===== config.mk =====
export PLATFORM = asap7
export DESIGN_NAME = dut_resp_capture
export DESIGN_NICKNAME = d
export VERILOG_FILES = /design/src/rtl/dut_resp_capture.sv
export SDC_FILE = /design/constraint.sdc
export NUM_CORES = 1
export LEC_CHECK = 0
export BUFFER_PORTS_ARGS = -buffer_cell BUFx2_ASAP7_75t_R
export CAP_MARGIN = 10
export CORE_ASPECT_RATIO = 1.2
export CORE_UTILIZATION = 60
export CORNER = BC
export DETAILED_ROUTE_END_ITERATION = 12
export PLACE_DENSITY = 0.87
export SLEW_MARGIN = 20
export SYNTH_ARGS = -nofsm -noshare
export SYNTH_HDL_FRONTEND = slang
export SYNTH_SLANG_ARGS = --single-unit

===== constraint.sdc =====
# times in ps, capacitances in fF
create_clock -name clk -period 420 [get_ports clk]
set_input_delay 84 -clock clk [delete_from_list [all_inputs] [get_ports clk]]
set_output_delay 84 -clock clk [all_outputs]
set_load 5 [all_outputs]

===== src/rtl/dut_resp_capture.sv =====
// Capture stage for the 20-in/10-out combinational dut: drives stimulus, samples the settled
// response into a FWFT FIFO, counts captures. MISR signature enabled by DUT_RESP_CAPTURE_MISR_EN.
module dut_resp_capture #(
  parameter int SETTLE = 1,
  parameter int DEPTH  = 8
) (
  input  logic        clk,
  input  logic        rst,
  input  logic        stim_valid,
  input  logic [19:0] stim_data,
  output logic        stim_ready,
  output logic [19:0] dut_in,
  input  logic [9:0]  dut_out,
  output logic        res_valid,
  output logic [9:0]  res_data,
  input  logic        res_ready,
  input  logic        clr,
  output logic [9:0]  signature,
  output logic [15:0] vec_count,
  output logic        busy
);

  localparam int AW = (DEPTH > 1) ? $clog2(DEPTH) : 1;
  localparam int CW = AW + 1;

  // Handshakes: a transfer happens on a rising edge where valid & ready are both high;
  // valid never depends on ready, and ready may depend on internal state only.
  typedef enum logic {ST_IDLE, ST_SETTLE} state_t;

  state_t          state_q, state_d;
  logic [3:0]      settle_cnt_q, settle_cnt_d;
  logic [19:0]     dut_in_q, dut_in_d;
  logic            ready_en_q;
  logic [AW-1:0]   wr_ptr_q, wr_ptr_d;
  logic [AW-1:0]   rd_ptr_q, rd_ptr_d;
  logic [CW-1:0]   count_q, count_d;
  logic [15:0]     vec_count_q, vec_count_d;
  logic [9:0]      mem_q [DEPTH];
  logic            push;
  logic            pop;

  always_comb begin
    state_d      = state_q;
    settle_cnt_d = settle_cnt_q;
    dut_in_d     = dut_in_q;
    push         = 1'b0;
    stim_ready   = 1'b0;
    case (state_q)
      ST_IDLE: begin
        // A free slot is reserved here, so the capture can never meet a full FIFO.
        stim_ready = ready_en_q && (count_q < CW'(DEPTH));
        if (stim_valid && stim_ready) begin
          dut_in_d     = stim_data;
          settle_cnt_d = 4'(SETTLE);
          state_d      = ST_SETTLE;
        end
      end
      ST_SETTLE: begin
        if (settle_cnt_q == 4'd1) begin
          push         = 1'b1;
          settle_cnt_d = 4'd0;
          state_d      = ST_IDLE;
        end else begin
          settle_cnt_d = settle_cnt_q - 4'd1;
        end
      end
      default: state_d = ST_IDLE;
    endcase
  end

  always_comb begin
    pop      = (count_q != '0) && res_ready;
    wr_ptr_d = push ? wr_ptr_q + AW'(1) : wr_ptr_q;
    rd_ptr_d = pop  ? rd_ptr_q + AW'(1) : rd_ptr_q;
    count_d  = count_q;
    case ({push, pop})
      2'b10:   count_d = count_q + CW'(1);
      2'b01:   count_d = count_q - CW'(1);
      default: count_d = count_q;
    endcase
    vec_count_d = vec_count_q;
    if (clr)       vec_count_d = 16'h0000;
    else if (push) vec_count_d = vec_count_q + 16'h0001;
  end

  always_ff @(posedge clk or posedge rst) begin
    if (rst) begin
      state_q      <= ST_IDLE;
      settle_cnt_q <= 4'd0;
      dut_in_q     <= 20'h00000;
      ready_en_q   <= 1'b0;
      wr_ptr_q     <= '0;
      rd_ptr_q     <= '0;
      count_q      <= '0;
      vec_count_q  <= 16'h0000;
    end else begin
      state_q      <= state_d;
      settle_cnt_q <= settle_cnt_d;
      dut_in_q     <= dut_in_d;
      ready_en_q   <= 1'b1;
      wr_ptr_q     <= wr_ptr_d;
      rd_ptr_q     <= rd_ptr_d;
      count_q      <= count_d;
      vec_count_q  <= vec_count_d;
    end
  end

  // Storage needs no reset: the head is masked while the FIFO is empty.
  always_ff @(posedge clk) begin
    if (push) mem_q[wr_ptr_q] <= dut_out;
  end

`ifdef DUT_RESP_CAPTURE_MISR_EN
  logic [9:0] sig_q, sig_d;

  // x^10 + x^3 + 1: the shifted-out bit feeds back into taps 3 and 0.
  always_comb begin
    sig_d = sig_q;
    if (clr)       sig_d = 10'h000;
    else if (push) sig_d = ({sig_q[8:0], 1'b0} ^ (sig_q[9] ? 10'h009 : 10'h000)) ^ dut_out;
  end

  always_ff @(posedge clk or posedge rst) begin
    if (rst) sig_q <= 10'h000;
    else     sig_q <= sig_d;
  end

  assign signature = sig_q;
`else
  assign signature = 10'h000;
`endif

  assign dut_in    = dut_in_q;
  assign res_valid = (count_q != '0);
  assign res_data  = res_valid ? mem_q[rd_ptr_q] : 10'h000;
  assign vec_count = vec_count_q;
  assign busy      = (state_q != ST_IDLE);

endmodule


==> run_results.csv, run 1 <==
group,metric,value,unit
status,status,"complete, no violations",
worst_setup_path,cp-startpoint,"rd_ptr_q[1]",
clock_tree,tritoncts,"built",
finish,diodes,0,
routing,antenna_left,0,
grt,grt_max_degree,62,
sta,finalCriticalPeriod,392,ps
finish,fillers,752,
synth,synth_xor_area_share,2.24,%
floorplan,die_y,15.7,microns
routing,drtIter0Drc,149,
worst_setup_path,r2r_setup_slack,134,ps
clock_tree,clk_pin_slew_worst_paths,12,ps
finish,final_cell_area,107,sq um
worst_setup_path,endpoint_kind,"output port",
sta,hold_violations,0,
synth,yosysWarnings,1,
synth,synth_comb_area_leader,"simple AND/OR/NAND/NOR gates",
clock_tree,clk-insertion-delay-late,62,ps
worst_hold_path,hp-class,"in2reg",
routing,wl_m4,182,microns
clock_tree,clk_path_buf_depth,2,
finish,nets,855,
worst_setup_path,path_cells,"INVx1 -> OA211x2 -> OR3x1 -> AND3x1 -> BUFx2",
worst_setup_path,arrival,308,ps
routing,wl_m3,917,microns
synth,yosys.area_share.simple,23.7,%
routing,m2_length,611,microns
power_and_ir_drop,p_per_area,25100,nW/um^2
sta,setup_violations,0,
finish,final_cells,932,
sta,max_slew.worst_pin.slew,152,ps
floorplan,fp.dieW,13.4,microns
sta,fin_crit_sh,93.4,%
clock_tree,cts_resized,0,
sta,tns,0,ps
finish,drive_gt1_share,35.5,%
floorplan,die_area,209,sq um
worst_setup_path,crit_buf_inv,2,
sta,rsz0062_at_grt,"no",
synth,ys_ff_latch,132,
worst_setup_path,crit_fanout,23,
synth,ys_seq_area_share,46.2,%
synth,syn_inst,707,
placed_design,hpwl,1.30,mm
clock_tree,cts_hold_buf,0,
clock_tree,numCtsBuffers,17,
grt,grt_pass1_wl,2.87,mm
floorplan,ios,94,
sta,slew_violations,0,
worst_setup_path,criticalPathCategory,"reg2out",
power_and_ir_drop,p_leak,61.3,nW
synth,yosys.area_share.adder,0.219,%
synth,synth_top_area_share,25.0,%
routing,wire_per_inst,1.89,microns
finish,syn2layout_area_growth,14.8,%
sta,finalClockSkew,3.95,ps
worst_setup_path,crit_path_end,"res_data[7]",
synth,synth.distinct_cells,32,
grt,grt_pass1_vias,6020,
floorplan,initial_core_util,60.9,%
worst_setup_path,r2r-start,"busy",
routing,vias_per_cell,6.79,
worst_setup_path,critical_path_depth,5,
sta,relSlewSlack,52.5,%
synth,synth.area.top_cells,"DFFHQNx1 (25%), DFFASRHQNx1 (21%), NAND2x1 (9.9%)",
worst_setup_path,slowest_stage,"DFFASRHQNx1",
placed_design,post_dp_cell_area,101,sq um
routing,dr.pass1.iters,4,
grt,grt_overflow,0,
routing,drc_errors,0,
power_and_ir_drop,ir_worst_vdd,6.24,mV
synth,syn_area_per_cell,0.132,sq um
placed_design,numPortBuffers,83,
worst_setup_path,worstRegToRegCells,4,
clock_tree,htree_num_levels,4,
worst_setup_path,reg2reg_to,"mem_q[7][9]",
floorplan,core,153,sq um
routing,vias,6325,
routing,totalWireLength,1.77,mm
worst_setup_path,timing.critical_path.max_delay_family,"flip-flops",
sta,fmax,2550,MHz
clock_tree,cts_sinks,132,
worst_setup_path,max_stage_delay,82,ps
synth,synth_compound_area_share,18.3,%
placed_design,dp.cells,900,
flow_run,cap_violations,0,
grt,grt_usage,10.7,%
sta,hold_ws,35.0,ps
worst_setup_path,required,336,ps
power_and_ir_drop,p_total,0.00268,W
clock_tree,cts-root-buf,"BUFx4",
synth,synth_top_cell_by_area,"DFFHQNx1",
placed_design,place_congestion,0.556,
worst_setup_path,critPathLaunchType,"register",
clock_tree,cts_setup_buffers,0,
synth,synth_area,93.2,sq um
floorplan,rows,50,
how the worst min path moves through the flow:
stage | startpoint | endpoint | slack, ps | cells past startpoint
3_3_place_gp | vec_count[14] | vec_count[14] | 43 | 1
2_1_floorplan | vec_count[14] | vec_count[14] | 40 | 1
3_5_place_dp | vec_count[14] | vec_count[14] | 43 | 1
6_report | stim_data[17] | dut_in[17] | 35 | 2
5_1_grt | stim_data[17] | dut_in[17] | 31 | 2
4_1_cts | stim_data[17] | dut_in[17] | 35 | 2
placed cells by master, fill, tap and decap left out, drive strengths merged:
cell type / instances
AND2: 11
AND3: 19
AND4: 6
AND5: 3
AO21: 29
AOI21: 2
AOI221: 1
BUF: 110
DFFASRHQN: 52
DFFHQN: 80
FA: 1
INV: 106
NAND2: 105
NOR2: 25
NOR3: 1
OA21: 82
OA211: 42
OAI21: 6
OAI22: 1
OR2: 26
OR3: 32
OR4: 11
OR5: 5
TIEHI: 53
TIELO: 10
XNOR2: 11
XOR2: 2
report_power, final:
group,leakage [nW],internal (W),switching (W)
combinational,36.8,0.000608,0.000552
sequential,18.7,0.000772,0.000161
clock,5.81,0.000383,0.000203
total,61.3,0.00176,0.000917
routing by layer:
| metal | GRT usage [%] | part of all wire [%] | vias up |
|---|---|---|---|
| M2 | 22.8 | 35 | 3422 |
| M7 | 0 | 0 | - |
| M6 | 0 | 0 | 0 |
| M4 | 4.05 | 10 | 58 |
| M1 | - | - | 2455 |
| M3 | 22.1 | 52 | 390 |
| M5 | 3.12 | 3.0 | 0 |
registers in the layout, indices dropped and copies added, names as in the netlist:
register / count
busy: 1
rd_ptr_q: 3
settle_cnt_q: 4
wr_ptr_q: 3
ready_en_q: 1
mem_q: 80
dut_in: 20
vec_count: 16
count_q: 4
stage by stage:
| step | utilization (%) | setup slack [ps] |
|---|---|---|
| finish | 69.8 | 27.8 |
| global route | 69.8 | 15.4 |
| CTS | 69.8 | 32.7 |
| detailed placement | 65.8 | 96.9 |
| global placement | 65.8 | 103 |
| floorplan | - | 165 |
area by class of cell:
class / count / area (sq um) / area share [%]
multi-input combinational: 421 / 41.5 / 38.8
timing repair buffer: 86 / 6.31 / 5.90
tie: 63 / 2.76 / 2.58
clock inverter: 8 / 0.642 / 0.600
inverter: 98 / 4.32 / 4.04
clock buffer: 24 / 5.50 / 5.14
sequential: 132 / 43.0 / 40.3
tap: 100 / 2.92 / 2.73
kinds of logic (layout without fill, tap and decap cells):
group / count (synthesis) / in the layout
compound gates: 163 / 163
xor+xnor: 13 / 13
fa+ha+maj: 1 / 1
buf+inv: 152 / 216
flops: 132 / 132
other cells: 2 / 63
simple gates: 244 / 244
cell usage after synthesis:
cell type,count
NOR2x1,25
AND5x1,2
AND4x1,6
TIEHIx1,1
TIELOx1,1
OR4x1,11
OAI22x1,1
OAI21x1,6
OR2x2,26
BUFx6f,3
OR5x1,5
BUFx3,5
AND5x2,1
AND3x1,19
OR3x1,32
DFFHQNx1,80
OA211x2,42
AND2x2,11
INVx2,2
NAND2x1,105
AOI221x1,1
DFFASRHQNx1,52
OA21x2,82
FAx1,1
XNOR2x2,11
AOI21x1,2
AO21x1,29
NOR3x1,1
XOR2x2,2
BUFx4f,1
INVx1,96
BUFx2,45
Power figures use the tool's default switching activity.
==> run 2, diff against run 1 <==
Settings changed: CTS_BUF_LIST set to BUFx8_ASAP7_75t_R.
==> run_results.csv, run 2 (same netlist as run 1, synthesis figures left out) <==
group,metric,value,unit
status,status,"complete, no violations",
worst_setup_path,criticalPathCategory,"reg2out",
routing,m2_length,607,microns
power_and_ir_drop,intPower,0.00159,W
power_and_ir_drop,p_leak,59.0,nW
routing,wl_m4,182,microns
worst_hold_path,hp-class,"reg2reg",
sta,tns,0,ps
clock_tree,clk-insertion-delay-late,48,ps
finish,final_cell_area,105,sq um
routing,antenna_left,0,
finish,layout_commonest_cell,"NAND2x1",
grt,grt_max_degree,62,
sta,fin_crit_sh,90.0,%
floorplan,initial_core_util,60.9,%
routing,drc_errors,0,
clock_tree,clk_pin_slew_worst_paths,13,ps
grt,grt_overflow,0,
sta,fmax,2650,MHz
power_and_ir_drop,combPwrFrac,46.4,%
routing,drtIter0Drc,137,
placed_design,post_dp_cell_area,101,sq um
floorplan,rows,50,
worst_setup_path,r2r_setup_slack,137,ps
clock_tree,tritoncts,"built",
power_and_ir_drop,pwr-share-clk,16.3,%
placed_design,numPortBuffers,83,
clock_tree,cts-root-buf,"BUFx8",
routing,wl_m3,904,microns
sta,hold_violations,0,
placed_design,place_congestion,0.556,
power_and_ir_drop,power.switching,0.000907,W
sta,relSlewSlack,53.8,%
sta,hold_ws,43.8,ps
sta,finalCriticalPeriod,378,ps
worst_setup_path,max_stage_delay,82,ps
worst_setup_path,crit_fanout,23,
placed_design,hpwl,1.30,mm
routing,totalWireLength,1.75,mm
floorplan,die_y,15.7,microns
finish,syn2layout_area_growth,12.7,%
grt,grt_pass1_wl,2.85,mm
finish,drive_gt1_share,35.5,%
finish,utilization,68.6,%
clock_tree,cts_resized,0,
worst_setup_path,path_cells,"INVx1 -> OA211x2 -> OR3x1 -> AND3x1 -> BUFx2",
sta,max_slew.worst_pin.slew,148,ps
grt,grt_pass1_vias,6019,
clock_tree,numCtsBuffers,17,
clock_tree,cts_hold_buf,0,
power_and_ir_drop,ir_worst_vdd,5.87,mV
worst_setup_path,slowest_stage,"DFFASRHQNx1",
finish,nets,855,
floorplan,core,153,sq um
floorplan,ios,94,
floorplan,die_area,209,sq um
routing,dr.pass1.iters,3,
worst_setup_path,critPathLaunchType,"register",
power_and_ir_drop,switching_share,36.3,%
clock_tree,htree_num_levels,4,
finish,fillers,758,
finish,max_flop_register,"mem_q",
worst_setup_path,required,336,ps
power_and_ir_drop,p_per_area,23800,nW/um^2
routing,wire_per_inst,1.88,microns
sta,rsz0062_at_grt,"no",
finish,diodes,0,
clock_tree,clk_path_buf_depth,2,
clock_tree,cts_sinks,132,
routing,vias,6300,
worst_setup_path,endpoint_kind,"output port",
power_and_ir_drop,p_total,0.00250,W
sta,finalClockSkew,3.07,ps
sta,setup_violations,0,
sta,slew_violations,0,
finish,largest_reg_flops,80,
routing,vias_per_cell,6.76,
floorplan,fp.dieW,13.4,microns
clock_tree,cts_setup_buffers,0,
worst_setup_path,arrival,294,ps
flow_run,cap_violations,0,
power_and_ir_drop,power_frac_seq,37.4,%
finish,final_cell_mix,"NAND2x1 (105), INVx1 (96), BUFx2 (83)",
grt,grt_usage,10.6,%
[run 2: changes by cell type in the layout (fill, tap and decap cells not counted)]
cell	previous run	this run
BUFx10	16	0
BUFx12	3	0
BUFx24	3	0
BUFx4	1	0
BUFx4f	1	0
BUFx8	0	18
INVx2	2	4
INVx3	6	7
INVx4	0	3
[run 2: worst paths after layout]
kind                                 end          start  cells after the start
max                          res_data[7]    rd_ptr_q[1]                      5
max in group asynchronous    wr_ptr_q[0]            rst                      3
min                        vec_count[14]  vec_count[14]                      1
min in group asynchronous     dut_in[11]            rst                      3
max reg2reg                  mem_q[4][2]           busy                      4
min reg2reg                vec_count[14]  vec_count[14]                      1
[run 2: routing by layer]
metal	GRT usage, %	up-vias	share of wire (%)
M3	21.9	382	52
M7	0	-	0
M6	0	0	0
M4	4.01	61	10
M2	22.8	3402	35
M1	-	2455	-
M5	3.12	0	3.1
[run 2: power by group through the flow]
stage	sequential, W	combinational [W]	clock (W)
floorplan	0.000908	0.00103	0
global placement	0.000942	0.00113	0
detailed placement	0.000946	0.00115	0
CTS	0.000933	0.00115	0.000408
global route	0.000944	0.00121	0.000421
finish	0.000933	0.00116	0.000406
[run 2: critical path: cells and delay by family, from the launching register on]
family	cells	cell delay (ps)
flops	1	82
buf+inv	2	74
simple gates	2	35
compound gates	1	50
[run 2: area by class of cell]
type / count / area [sq um] / area share (%)
flip-flops and latches: 132 / 43.0 / 41.0
multi-input cells: 421 / 41.5 / 39.5
repair buffers: 86 / 6.31 / 6.01
inverters: 98 / 4.32 / 4.11
clock buffers: 18 / 3.15 / 3.00
well taps: 100 / 2.92 / 2.78
tie cells: 63 / 2.76 / 2.62
clock inverters: 14 / 1.09 / 1.04
[run 2: through the flow]
stage                     setup WS, ps  std cells
after floorplan                    165        768
after global placement             103        900
after detailed placement          96.9        900
after CTS                         46.4        932
after global routing              31.1        932
final                             42.1        932
==> run 3, diff against run 2 <==
Settings changed: CORE_UTILIZATION 60 to 49, PLACE_DENSITY 0.87 to 0.74.
==> run_results.csv, run 3 (same netlist as run 1, synthesis figures left out) <==
group,metric,value,unit
clock_tree,cts-root-buf,"BUFx8",
floorplan,die_y,17.1,microns
worst_hold_path,hp-class,"reg2reg",
sta,hold_ws,43.0,ps
placed_design,numPortBuffers,83,
flow_run,cap_violations,0,
routing,vias,6299,
finish,nets,854,
finish,layout_commonest_cell,"NAND2x1",
worst_setup_path,critical_path_depth,5,
worst_hold_path,hold_depth,1,
power_and_ir_drop,p_leak,58.8,nW
grt,grt_max_degree,83,
sta,setup_violations,0,
floorplan,core,186,sq um
grt,grt_overflow,0,
sta,rsz0062_at_grt,"no",
routing,drtIter0Drc,167,
worst_setup_path,slowest_stage,"DFFASRHQNx1",
clock_tree,htree_num_levels,4,
placed_design,hpwl,1.26,mm
worst_setup_path,criticalPathCategory,"reg2out",
sta,finalCriticalPeriod,377,ps
clock_tree,numCtsBuffers,17,
worst_setup_path,arrival,293,ps
placed_design,place_congestion,0.623,
clock_tree,tritoncts,"built",
routing,antenna_left,0,
finish,largest_reg_flops,80,
finish,final_cell_mix,"NAND2x1 (105), INVx1 (98), BUFx2 (83)",
routing,dr.pass1.iters,4,
worst_setup_path,endpoint_kind,"output port",
worst_setup_path,crit_fanout,23,
floorplan,fp.dieW,14.6,microns
worst_setup_path,required,336,ps
clock_tree,cts_sinks,132,
clock_tree,cts_setup_buffers,0,
clock_tree,clk_pin_slew_worst_paths,12,ps
worst_setup_path,max_stage_delay,82,ps
sta,slew_violations,0,
routing,totalWireLength,1.75,mm
sta,relSlewSlack,43.5,%
power_and_ir_drop,p_per_area,23700,nW/um^2
routing,wire_per_inst,1.86,microns
routing,vias_per_cell,6.69,
finish,max_flop_register,"mem_q",
clock_tree,cts_hold_buf,0,
sta,hold_violations,0,
floorplan,die_area,249,sq um
routing,drc_errors,0,
grt,grt_pass1_vias,5968,
status,status,"complete, no violations",
placed_design,dp.cells,909,
worst_setup_path,critPathLaunchType,"register",
floorplan,initial_core_util,50.1,%
finish,drive_gt1_share,35.1,%
grt,grt_usage,8.68,%
sta,fin_crit_sh,89.8,%
clock_tree,clk-insertion-delay-late,47,ps
worst_setup_path,crit_buf_inv,2,
worst_setup_path,path_cells,"INVx1 -> OA211x2 -> OR3x1 -> AND3x1 -> BUFx2",
worst_setup_path,timing.critical_path.max_delay_family,"flip-flops",
clock_tree,clk_path_buf_depth,2,
placed_design,post_dp_cell_area,101,sq um
sta,max_slew.worst_pin.slew,181,ps
power_and_ir_drop,ir_worst_vdd,4.83,mV
grt,grt_pass1_wl,2.83,mm
finish,final_cell_area,105,sq um
worst_setup_path,worstRegToRegCells,5,
sta,finalClockSkew,3.25,ps
sta,tns,0,ps
floorplan,ios,94,
finish,syn2layout_area_growth,12.9,%
finish,diodes,0,
floorplan,rows,55,
sta,fmax,2650,MHz
clock_tree,cts_resized,0,
finish,final_cells,941,
## run 3: changes by cell type in the layout (fill, tap and decap cells not counted)
cell | before | now
INVx4 | 3 | 5
BUFx8 | 18 | 17
BUFx6f | 0 | 1
INVx1 | 96 | 98
BUFx3 | 3 | 1
INVx3 | 7 | 4
## run 3: final timing paths
path	start	end	slack, ps
max in group asynchronous	rst	rd_ptr_q[0]	322
min in group asynchronous	rst	ready_en_q	72
setup reg to reg	settle_cnt_q[1]	mem_q[3][9]	136
hold / removal	vec_count[14]	vec_count[14]	43
setup / recovery	rd_ptr_q[1]	res_data[6]	43
hold reg to reg	vec_count[14]	vec_count[14]	43
## run 3: area by class of cell
class	instances	area [sq um]
clock buffers	17	2.97
fillers	987	80.9
well taps	110	3.21
tie cells	63	2.76
multi-input cells	421	41.5
clock inverters	15	1.14
flip-flops and latches	132	43.0
repair buffers	85	6.28
inverters	98	4.32
## run 3: where the power goes
group          switching, W  total (W)  internal [W]
registers          0.000159   0.000931      0.000772
clock network      0.000195   0.000395      0.000200
logic              0.000550    0.00116      0.000613
## run 3: routing by layer
metal,GRT usage [%],wire length (microns),share of wire (%),vias to the layer above
M3,17.0,872,50,342
M6,0,0,0,0
M5,3.35,63,3.6,0
M7,0,0,0,-
M2,19.3,666,38,3431
M1,-,-,-,2453
M4,3.05,151,8.6,73
## run 3: per-stage QoR
stage / total power (W) / setup WS (ps) / utilization, %
final: 0.00249 / 42.8 / 56.5
after global routing: 0.00256 / 32.5 / 56.5
after CTS: 0.00249 / 43.4 / 56.5
after detailed placement: 0.00209 / 94.3 / 54.3
after global placement: 0.00208 / 99.7 / 54.3
after floorplan: 0.00194 / 165 / -
